$ cat src/rtl/traffic_pkg.sv
// ============================================================================
//  Module   : traffic_pkg
//  Brief    : Shared light codes, phase codes and sensor-full helper for the
//             traffic_ctrl_n controller and its selection sub-module.
//  Revision : 1.0 - initial release
// ============================================================================
`default_nettype none

package traffic_pkg;

    typedef enum logic [1:0] {
        LT_RED    = 2'd0,
        LT_YELLOW = 2'd1,
        LT_GREEN  = 2'd2
    } light_e;

    typedef enum logic [1:0] {
        PH_GREEN  = 2'd0,
        PH_YELLOW = 2'd1,
        PH_ALLRED = 2'd2
    } phase_e;

    // Saturated crowding level for a sensor of the given width.
    function automatic int unsigned sens_full(input int unsigned w);
        return (32'd1 << w) - 32'd1;
    endfunction

endpackage

`default_nettype wire

$ cat src/rtl/traffic_sel.sv
// ============================================================================
//  Module   : traffic_sel
//  Brief    : Picks the unmasked road with the highest sensor value; ties go
//             to the lowest index. Purely combinational.
//  Revision : 1.0 - initial release
// ============================================================================
`default_nettype none

module traffic_sel #(
    parameter int NUM_ROADS = 4,
    parameter int SENS_W    = 3
) (
    input  logic [NUM_ROADS*SENS_W-1:0]  sensor_i,
    input  logic [NUM_ROADS-1:0]         mask_i,
    output logic [$clog2(NUM_ROADS)-1:0] sel_o
);

    localparam int c_idx_w = $clog2(NUM_ROADS);

    logic              w_found;
    logic [SENS_W-1:0] w_best;

    // Strict greater-than keeps the earliest (lowest-index) road on ties.
    always_comb begin
        w_found = 1'b0;
        w_best  = '0;
        sel_o   = '0;
        for (int r = 0; r < NUM_ROADS; r++) begin
            if (!mask_i[r] && (!w_found || (sensor_i[r*SENS_W +: SENS_W] > w_best))) begin
                w_found = 1'b1;
                w_best  = sensor_i[r*SENS_W +: SENS_W];
                sel_o   = c_idx_w'(r);
            end
        end
    end

endmodule

`default_nettype wire

$ cat src/rtl/traffic_ctrl_n.sv
// ============================================================================
//  Module   : traffic_ctrl_n
//  Brief    : N-road traffic light controller with round-based fair service,
//             sensor-driven selection and one-shot green extension.
//             Optional emergency pre-emption: TRAFFIC_EMERG_PREEMPT_EN.
//  Revision : 1.0 - initial release
// ============================================================================
`default_nettype none

module traffic_ctrl_n
    import traffic_pkg::*;
#(
    parameter int NUM_ROADS = 4,
    parameter int SENS_W    = 3,
    parameter int G_TIME    = 2,
    parameter int Y_TIME    = 3,
    parameter int AR_TIME   = 1
) (
    input  logic                         clock,
    input  logic                         clear,
    input  logic [NUM_ROADS*SENS_W-1:0]  sensor,
`ifdef TRAFFIC_EMERG_PREEMPT_EN
    input  logic                         emerg_req,
    input  logic [$clog2(NUM_ROADS)-1:0] emerg_road,
`endif
    output logic [2*NUM_ROADS-1:0]       lights,
    output logic [NUM_ROADS-1:0]         served,
    output logic [$clog2(NUM_ROADS)-1:0] active,
    output logic [1:0]                   phase
);

    localparam int c_idx_w = $clog2(NUM_ROADS);
    localparam int c_max_t = (G_TIME > Y_TIME) ? ((G_TIME > AR_TIME) ? G_TIME : AR_TIME)
                                               : ((Y_TIME > AR_TIME) ? Y_TIME : AR_TIME);
    localparam int c_cnt_w = (c_max_t > 1) ? $clog2(c_max_t) : 1;

    localparam logic [c_cnt_w-1:0]     c_g_load     = c_cnt_w'(G_TIME - 1);
    localparam logic [c_cnt_w-1:0]     c_y_load     = c_cnt_w'(Y_TIME - 1);
    localparam logic [c_cnt_w-1:0]     c_ar_load    = c_cnt_w'((AR_TIME > 0) ? AR_TIME - 1 : 0);
    localparam logic [SENS_W-1:0]      c_sens_full  = SENS_W'(sens_full(SENS_W));
    localparam logic [NUM_ROADS-1:0]   c_served_rst = NUM_ROADS'(1);
    localparam logic [2*NUM_ROADS-1:0] c_lights_rst = {{(2*NUM_ROADS-2){1'b0}}, LT_GREEN};

    phase_e                 phase_q,  phase_d;
    logic [c_idx_w-1:0]     active_q, active_d;
    logic [NUM_ROADS-1:0]   served_q, served_d;
    logic [c_cnt_w-1:0]     cnt_q,    cnt_d;
    logic                   ext_q,    ext_d;
    logic [2*NUM_ROADS-1:0] lights_q, lights_d;
`ifdef TRAFFIC_EMERG_PREEMPT_EN
    logic                   emg_pend_q, emg_pend_d;
    logic [c_idx_w-1:0]     emg_road_q, emg_road_d;
`endif

    logic [c_idx_w-1:0]     w_sel;
    logic [SENS_W-1:0]      w_sens_act;
    logic                   w_select;

    traffic_sel #(
        .NUM_ROADS (NUM_ROADS),
        .SENS_W    (SENS_W)
    ) u_sel (
        .sensor_i (sensor),
        .mask_i   (served_q),
        .sel_o    (w_sel)
    );

    assign w_sens_act = sensor[int'(active_q)*SENS_W +: SENS_W];

    always_comb begin
        phase_d  = phase_q;
        active_d = active_q;
        served_d = served_q;
        cnt_d    = cnt_q;
        ext_d    = ext_q;
        w_select = 1'b0;
`ifdef TRAFFIC_EMERG_PREEMPT_EN
        emg_pend_d = emg_pend_q;
        emg_road_d = emg_road_q;
`endif
        case (phase_q)
            PH_GREEN: begin
`ifdef TRAFFIC_EMERG_PREEMPT_EN
                if (emerg_req && (emerg_road != active_q)) begin
                    phase_d    = PH_YELLOW;
                    cnt_d      = c_y_load;
                    emg_pend_d = 1'b1;
                    emg_road_d = emerg_road;
                end else if (emerg_req) begin
                    cnt_d = cnt_q;  // emergency road holds green, timer frozen
                end else
`endif
                if (cnt_q != '0) begin
                    cnt_d = cnt_q - 1'b1;
                end else if (!ext_q && (w_sens_act == c_sens_full)) begin
                    cnt_d = c_g_load;
                    ext_d = 1'b1;
                end else begin
                    phase_d = PH_YELLOW;
                    cnt_d   = c_y_load;
                end
            end
            PH_YELLOW: begin
                if (cnt_q != '0) begin
                    cnt_d = cnt_q - 1'b1;
                end else if (AR_TIME > 0) begin
                    phase_d = PH_ALLRED;
                    cnt_d   = c_ar_load;
                end else begin
                    w_select = 1'b1;
                end
            end
            PH_ALLRED: begin
                if (cnt_q != '0) begin
                    cnt_d = cnt_q - 1'b1;
                end else begin
                    w_select = 1'b1;
                end
            end
            default: begin
                phase_d = PH_GREEN;
                cnt_d   = c_g_load;
            end
        endcase

        if (w_select) begin
            phase_d = PH_GREEN;
            cnt_d   = c_g_load;
            ext_d   = 1'b0;
`ifdef TRAFFIC_EMERG_PREEMPT_EN
            if (emg_pend_q) begin
                active_d   = emg_road_q;
                emg_pend_d = 1'b0;
            end else
`endif
            if (&served_q) begin
                active_d = '0;
                served_d = c_served_rst;
            end else begin
                active_d = w_sel;
                served_d = served_q | (NUM_ROADS'(1) << w_sel);
            end
        end

        lights_d = '0;
        if (phase_d == PH_GREEN) begin
            lights_d[2*int'(active_d) +: 2] = LT_GREEN;
        end else if (phase_d == PH_YELLOW) begin
            lights_d[2*int'(active_d) +: 2] = LT_YELLOW;
        end
    end

    always_ff @(posedge clock) begin
        if (clear) begin
            phase_q  <= PH_GREEN;
            active_q <= '0;
            served_q <= c_served_rst;
            cnt_q    <= c_g_load;
            ext_q    <= 1'b0;
            lights_q <= c_lights_rst;
`ifdef TRAFFIC_EMERG_PREEMPT_EN
            emg_pend_q <= 1'b0;
            emg_road_q <= '0;
`endif
        end else begin
            phase_q  <= phase_d;
            active_q <= active_d;
            served_q <= served_d;
            cnt_q    <= cnt_d;
            ext_q    <= ext_d;
            lights_q <= lights_d;
`ifdef TRAFFIC_EMERG_PREEMPT_EN
            emg_pend_q <= emg_pend_d;
            emg_road_q <= emg_road_d;
`endif
        end
    end

    assign lights = lights_q;
    assign served = served_q;
    assign active = active_q;
    assign phase  = phase_q;

endmodule

`default_nettype wire

$ cat config.mk
export PLATFORM = ihp-sg13g2
export DESIGN_NAME = traffic_ctrl_n
export DESIGN_NICKNAME = d
export VERILOG_FILES = /design/src/rtl/traffic_pkg.sv /design/src/rtl/traffic_sel.sv /design/src/rtl/traffic_ctrl_n.sv
export SDC_FILE = /design/constraint.sdc
export NUM_CORES = 1
export LEC_CHECK = 0
export BUFFER_PORTS_ARGS = -buffer_cell sg13g2_buf_2
export CELL_PAD_IN_SITES_DETAIL_PLACEMENT = 0
export CELL_PAD_IN_SITES_GLOBAL_PLACEMENT = 1
export CORE_MARGIN = 20
export CORE_UTILIZATION = 35
export DETAILED_ROUTE_END_ITERATION = 16
export PLACE_DENSITY = 0.67
export RECOVER_POWER = 100
export SETUP_SLACK_MARGIN = 0.2
export SLEW_MARGIN = 0
export SYNTH_ARGS = -nofsm -noshare
export SYNTH_HDL_FRONTEND = slang
export SYNTH_SLANG_ARGS = --single-unit
$ cat constraint.sdc
create_clock -name clock -period 2.1 [get_ports clock]
set_clock_uncertainty 0.2 [all_clocks]
set_input_delay 0.315 -clock clock [delete_from_list [all_inputs] [get_ports clock]]
set_output_delay 0.315 -clock clock [all_outputs]
set_load 0.02 [all_outputs]
==> results of run 1 <==
[area by class of cell]
type,count,share of cell area (%)
repair buffers,41,11.0
multi-input cells,143,46.7
clock inverters,1,0.185
flip-flops and latches,19,31.7
clock buffers,5,2.46
inverters,18,3.33
tie cells,19,4.68
[cells by family after synthesis]
logic type | count (synthesis)
AND/OR/NAND/NOR | 86
AO/OA/AOI/OAI | 55
buffers and inverters | 21
flip-flops | 19
multiplexers | 2
other | 1
[state kept, by name (all words and copies together), names as in the netlist]
| register | count |
|---|---|
| cnt_q | 2 |
| active | 2 |
| phase | 2 |
| served | 4 |
| ext_q | 1 |
| lights | 8 |
[timing repair]
action	4_1_cts	5_1_grt
endpoints found under the setup margin	2	9
hold buffers	0	0
pin swaps	0	11
setup buffers	0	5
resized for setup	1	7
[worst paths after layout]
| check | startpoint | endpoint | slack (ns) | cells past startpoint |
|---|---|---|---|---|
| max | served[0]$_SDFFE_PP1P_ | lights[2]$_SDFF_PP0_ | 0.22 | 9 |
| min | ext_q$_SDFFE_PP0P_ | ext_q$_SDFFE_PP0P_ | 0.1 | 2 |
| max reg2reg | served[0]$_SDFFE_PP1P_ | lights[2]$_SDFF_PP0_ | 0.22 | 9 |
| min reg2reg | ext_q$_SDFFE_PP0P_ | ext_q$_SDFFE_PP0P_ | 0.1 | 2 |
[metrics by stage]
stage | utilization (%) | instance area (um^2)
after floorplan | - | 2560
after global placement | 43.2 | 2850
after detailed placement | 43.2 | 2850
after CTS | 44.5 | 2930
after global routing | 44.7 | 2950
final | 44.7 | 2950
[layout by cell type (no fill, tap or decap), types with 2 or more instances in the layout]
master,count
nand2b_1,6
nor2b_2,2
buf_2,15
nand3_1,7
nor3_1,12
inv_1,19
a21oi_1,21
nor4_1,2
nand4_1,3
buf_1,26
and2_1,3
nor2_1,19
nand3b_1,3
or2_1,2
dfrbpq_1,18
nand2_1,16
tiehi,19
nor2b_1,5
a21o_1,5
or3_1,2
o21ai_1,20
a221oi_1,7
mux2_1,2
buf_4,5
[power breakdown]
| part | internal (mW) | switching, mW | total, mW |
|---|---|---|---|
| Combinational | 0.0517 | 0.0853 | 0.137 |
| Sequential | 0.509 | 0.00939 | 0.518 |
| Clock | 0.0887 | 0.0757 | 0.165 |
[worst max-delay path, cell delays in order (launching register included)]
cell      delay, ns
dfrbpq_1       0.28
nand2b_1       0.14
and2_2         0.15
buf_2          0.12
a21oi_1        0.07
o21ai_1        0.05
a21o_1         0.17
a221oi_1       0.13
or4_1          0.30
nor3_1         0.13
[metal layers]
layer   vias to the layer above  GRT usage (%)
Metal2                      640           11.9
Metal3                       26           8.28
Metal5                        -              0
Metal4                        0              0
Metal1                      768              -
==> summary.md, run 1 <==
| Metric | Value |
|---|---|
| Worst EP required | `1.94 ns` |
| Crit start category | `register` |
| Highest clock rate | `around 530 MHz` |
| ANT cells | `0` |
| Metal4 routed WL | `~130 um` |
| First-pass GRT wire length | `8.67 mm` |
| Worst vdd ir | `2030 uV` |
| Pre-antenna DRT Iters | `4` |
| Overall routing resource usage | `4.94%` |
| Mux share of post-synthesis cell area | `under 10%` |
| Post-synthesis xor/xnor area fraction | `0%` |
| Setup TNS | `0 ns` |
| FF+latch area | `933 um^2` |
| Final WS setup | `about 0.22 ns` |
| Critical Path End Type | `register` |
| Synth Flop Type | `dfrbpq_1` |
| Final Setup Violations | `0` |
| Vert. Die Dim | `123 um` |
| Dpl hpwl | `4.35 mm` |
| Share of layout cells above drive strength 1 | `10.6%` |
| Pleak | `between 200 and 250 nW` |
| RSZ-0062 raised after global routing | `true` |
| CTS tree | `done` |
| Total power | `820 uW` |
| Largest net degree at the start of global routing | `9` |
| Synthesized cell area | `0.00243 mm^2` |
| Final hold violation count | `0` |
| Area of the multi-input gates | `0.00138 mm^2` |
| Count of distinct cell types in the synthesized netlist | `27` |
| Clock Latency Late Sink | `approximately 0.18 ns` |
| Slew Viols, Final | `0` |
| Avg WL per Cell | `22.2 um` |
| Largest family of logic cells by synthesized area | `simple AND/OR/NAND/NOR gates` |
| GPL Wtd Cong | `0.523` |
| Fin crit period | `1.88 ns` |
| Routed vias | `approximately 1400` |
| Post-synthesis compound-gate area fraction | `23.2%` |
| CTS buffer count | `5` |
| Cell count after synthesis | `~180` |
| Syn-to-layout area delta | `21.4%` |
| Synth warnings | `1` |
| Die Width | `123 um` |
| DR iter-0 viols | `70` |
| Die area | `0.0152 mm^2` |
| FF+latch count, synth | `19` |
| Mean Syn Cell Area | `about 13 um^2` |
| PortBufs | `29` |
| Ports | `30` |
| Power Density | `278 mW/mm^2` |
| Initial antenna violation count | `0` |
| Post-DR vias/cell | `5.83` |
| Yosys top cell area share | `a little under two fifths` |
| Outcome | `finished, final reports clean` |
| Placed insts | `around 240` |
| Area leader, netlist | `dfrbpq_1` |
| Cell with the most instances after synthesis | `a21oi_1` |
| H-tree levels | `2` |
| Vias in the first global route | `1431` |
| Max layer used | `Metal4` |
| Max FO, Critical Path | `8` |
| Simple-gate share of the synthesized area | `31.8%` |
| Slew @ Worst Pin | `0.303 ns` |
| Total grt overflow | `0` |
| Fill cells | `447` |
| DRC | `0` |
| Fin cells | `246` |
| Hold Slack | `0.0971 ns` |
| Metal2 WL | `2.84 mm` |
| Top cells by count, synth | `21 x a21oi_1, 20 x o21ai_1, 19 x dfrbpq_1, 19 x nor2_1, 18 x inv_1` |
| DRT antenna net count | `0` |
| Top cells by area, synth | `dfrbpq_1 38%, a21oi_1 7.8%, o21ai_1 7.5%` |
| Kind of critical path | `register to register` |
| Pre-CTS setup slack | `0.0785 ns` |
| Max-fanout violation count | `0` |
| Worst rel slew slack | `between 80 and 90%` |
| Clk buf depth | `2` |
| Tapcell count | `0` |
| Starting Density | `36.8%` |
| Max Cap Viol | `0` |
| Arrival time worst endpoint | `1.72 ns` |
| Root Buffer | `buf_4` |
| Final nets | `261` |
| Hold Crit Class | `register to register` |
| Number of core rows | `21` |
| Metal3 wire length | `2.48 mm` |
| Fin crit share | `89.3%` |
| Core Region | `0.00659 mm^2` |
| Sink Count | `19` |
| Clock-pin slew on the worst setup and hold paths | `0.04 ns` |
| Register area share after synthesis | `38.3%` |
| Final wirelength | `5.46 mm` |
No activity file was read; power rests on OpenSTA's default activity.
==> run 2, diff against run 1 <==
Settings changed: SETUP_SLACK_MARGIN 0.2 to 0.3.
==> run 2 against run 1 <==
Compared with the run above: via count rose by 6.5%; sequential power barely moved; hold slack got worse by 0.0061 ns; setup slack got worse by 0.0089 ns; critical path depth rose by 3; sequential share of layout area fell by 1.9 points; flip-flop and latch count did not move; total power rose by 1.7%; wire length rose by 5.4%; register-to-register slack barely moved; clock-buffer cell count did not move; utilization rose by 2.8 points.
==> summary.md, run 2 (synthesis results as in run 1) <==
| Metric | Value |
|---|---|
| Outcome | `finished, final reports clean (unchanged)` |
| Final Setup Violations | `0 (unchanged)` |
| PortBufs | `29 (unchanged)` |
| CTS buffer count | `5 (unchanged)` |
| Worst rel slew slack | `88.5% (was 87.9%)` |
| Clk buf depth | `2 (unchanged)` |
| Fin crit period | `1.89 ns (was 1.88 ns)` |
| Fin crit share | `89.8% (was 89.3%)` |
| GPL Wtd Cong | `0.525 (was 0.523)` |
| Total grt overflow | `0 (unchanged)` |
| Worst reg2reg path depth | `10 (was 9)` |
| Final wirelength | `5.75 mm (was 5.46 mm)` |
| Largest net degree at the start of global routing | `9 (unchanged)` |
| Power Density | `266 mW/mm^2 (was 278 mW/mm^2)` |
| Share of layout cells above drive strength 1 | `11.8% (was 10.6%)` |
| Arrival time worst endpoint | `1.75 ns (was 1.72 ns)` |
| Core Region | `0.00659 mm^2 (unchanged)` |
| RSZ-0062 raised after global routing | `true (unchanged)` |
| Starting Density | `36.8% (unchanged)` |
| Max FO, Critical Path | `5 (was 8)` |
| Routed vias | `1527 (was 1434)` |
| Ports | `30 (unchanged)` |
| Tapcell count | `0 (unchanged)` |
| H-tree levels | `2 (unchanged)` |
| Overall routing resource usage | `5.03% (was 4.94%)` |
| Max reg flops | `8 (unchanged)` |
| Commonest non-fill, non-tap cell in the layout | `buf_1 (unchanged)` |
| Commonest non-fill, non-tap cells in the layout | `42 x buf_1, 20 x o21ai_1, 19 x nor2_1, 19 x a21oi_1, 19 x tiehi (was 26 x buf_1, 21 x a21oi_1, 20 x o21ai_1)` |
| Pleak | `227 nW (was 231 nW)` |
| Worst EP required | `1.96 ns (was 1.94 ns)` |
| Die Width | `123 um (unchanged)` |
| Setup TNS | `0 ns (unchanged)` |
| Pre-CTS setup slack | `0.00593 ns (was 0.0785 ns)` |
| DRT antenna net count | `0 (unchanged)` |
| Vert. Die Dim | `123 um (unchanged)` |
| Max-fanout violation count | `0 (unchanged)` |
| Fill cells | `416 (was 447)` |
| Final nets | `278 (was 261)` |
| CTS tree | `done (unchanged)` |
| Syn-to-layout area delta | `29.0% (was 21.4%)` |
| Final hold violation count | `0 (unchanged)` |
| Sink Count | `19 (unchanged)` |
| Worst hold path depth | `2 (unchanged)` |
| Kind of critical path | `input pin to register (was register to register)` |
| Avg WL per Cell | `21.9 um (was 22.2 um)` |
| Post-DR vias/cell | `5.81 (was 5.83)` |
| Pre-antenna DRT Iters | `4 (unchanged)` |
| Dpl hpwl | `4.35 mm (about the same)` |
| Highest clock rate | `530 MHz (was 533 MHz)` |
| Die area | `0.0152 mm^2 (unchanged)` |
| Critical Path End Type | `register (unchanged)` |
| Vias in the first global route | `1471 (was 1431)` |
| Slew Viols, Final | `0 (unchanged)` |
| Initial antenna violation count | `0 (unchanged)` |
| Max Cap Viol | `0 (unchanged)` |
| Clock Latency Late Sink | `0.18 ns (about the same)` |
| Clock-pin slew on the worst setup and hold paths | `0.04 ns (about the same)` |
| Root Buffer | `buf_4 (unchanged)` |
| DR iter-0 viols | `63 (was 70)` |
| Slew @ Worst Pin | `0.288 ns (was 0.303 ns)` |
| DRC | `0 (unchanged)` |
| First-pass GRT wire length | `8.84 mm (was 8.67 mm)` |
| Number of core rows | `21 (unchanged)` |
| Crit start category | `input pin (was register)` |
| Hold Crit Class | `register to register (unchanged)` |
| Worst vdd ir | `4770 uV (was 2030 uV)` |
| Final WS setup | `0.215 ns (was 0.224 ns)` |
| ANT cells | `0 (unchanged)` |
==> run 2: cell types whose count changed in the layout (fill, tap and decap cells not counted), sizes merged <==
cell  before  now
buf       46   63
==> run 2: area by class of cell <==
type | instances | area (um^2) | area share [%]
multi-input combinational | 143 | 1390 | 44.3
timing repair buffer | 58 | 492 | 15.7
inverter | 18 | 103 | 3.30
clock inverter | 1 | 5.44 | 0.174
tie | 19 | 138 | 4.40
clock buffer | 5 | 72.6 | 2.32
sequential | 19 | 933 | 29.8
==> run 2: critical path: stages <==
cell and delay [ns]:
buf_16 0.05, nor2b_2 0.11, a221oi_1 0.08, buf_2 0.11, a21o_2 0.15, a221oi_1 0.22
buf_1 0.13, nand2_1 0.06, a221oi_1 0.19, or4_1 0.21, buf_1 0.09, nor3_1 0.03
==> run 2: final timing paths <==
kind                            slack, ns                   end                    from
worst min-delay path                 0.09    ext_q$_SDFFE_PP0P_      ext_q$_SDFFE_PP0P_
worst min register to register       0.09    ext_q$_SDFFE_PP0P_      ext_q$_SDFFE_PP0P_
worst max-delay path                 0.21  lights[2]$_SDFF_PP0_               sensor[3]
worst max register to register       0.21  lights[2]$_SDFF_PP0_  served[0]$_SDFFE_PP1P_
==> run 2: timing repair <==
action,in CTS,in global routing
setup buffers,13,13
gates resized for setup,5,14
setup endpoints to repair,12,13
hold buffers,0,0
pin swaps,9,11
endpoints found under the hold margin,0,0
==> run 2: per-stage QoR <==
step	util [%]	std cells	instance area (um^2)	power, mW	hold WS (ns)
after floorplan	-	202	2560	0.610	0.0640
after global placement	42.8	231	2820	0.656	0.0842
after detailed placement	42.8	231	2820	0.656	0.0882
after CTS	45.7	250	3020	0.833	0.0978
after global routing	47.5	263	3130	0.875	0.0996
final	47.5	263	3130	0.834	0.0911
==> run 2: routing by layer <==
layer   vias up  track usage [%]  wire (um)
Metal5        -                0          0
Metal1      804                -          -
Metal3       51             8.28       2520
Metal4        0                0        285
Metal2      672             12.3       2950
==> run 2: power by group <==
part | internal [mW] | switching (mW)
clock network | 0.0888 | 0.0781
logic | 0.0600 | 0.0893
registers | 0.509 | 0.00906
total | 0.658 | 0.176
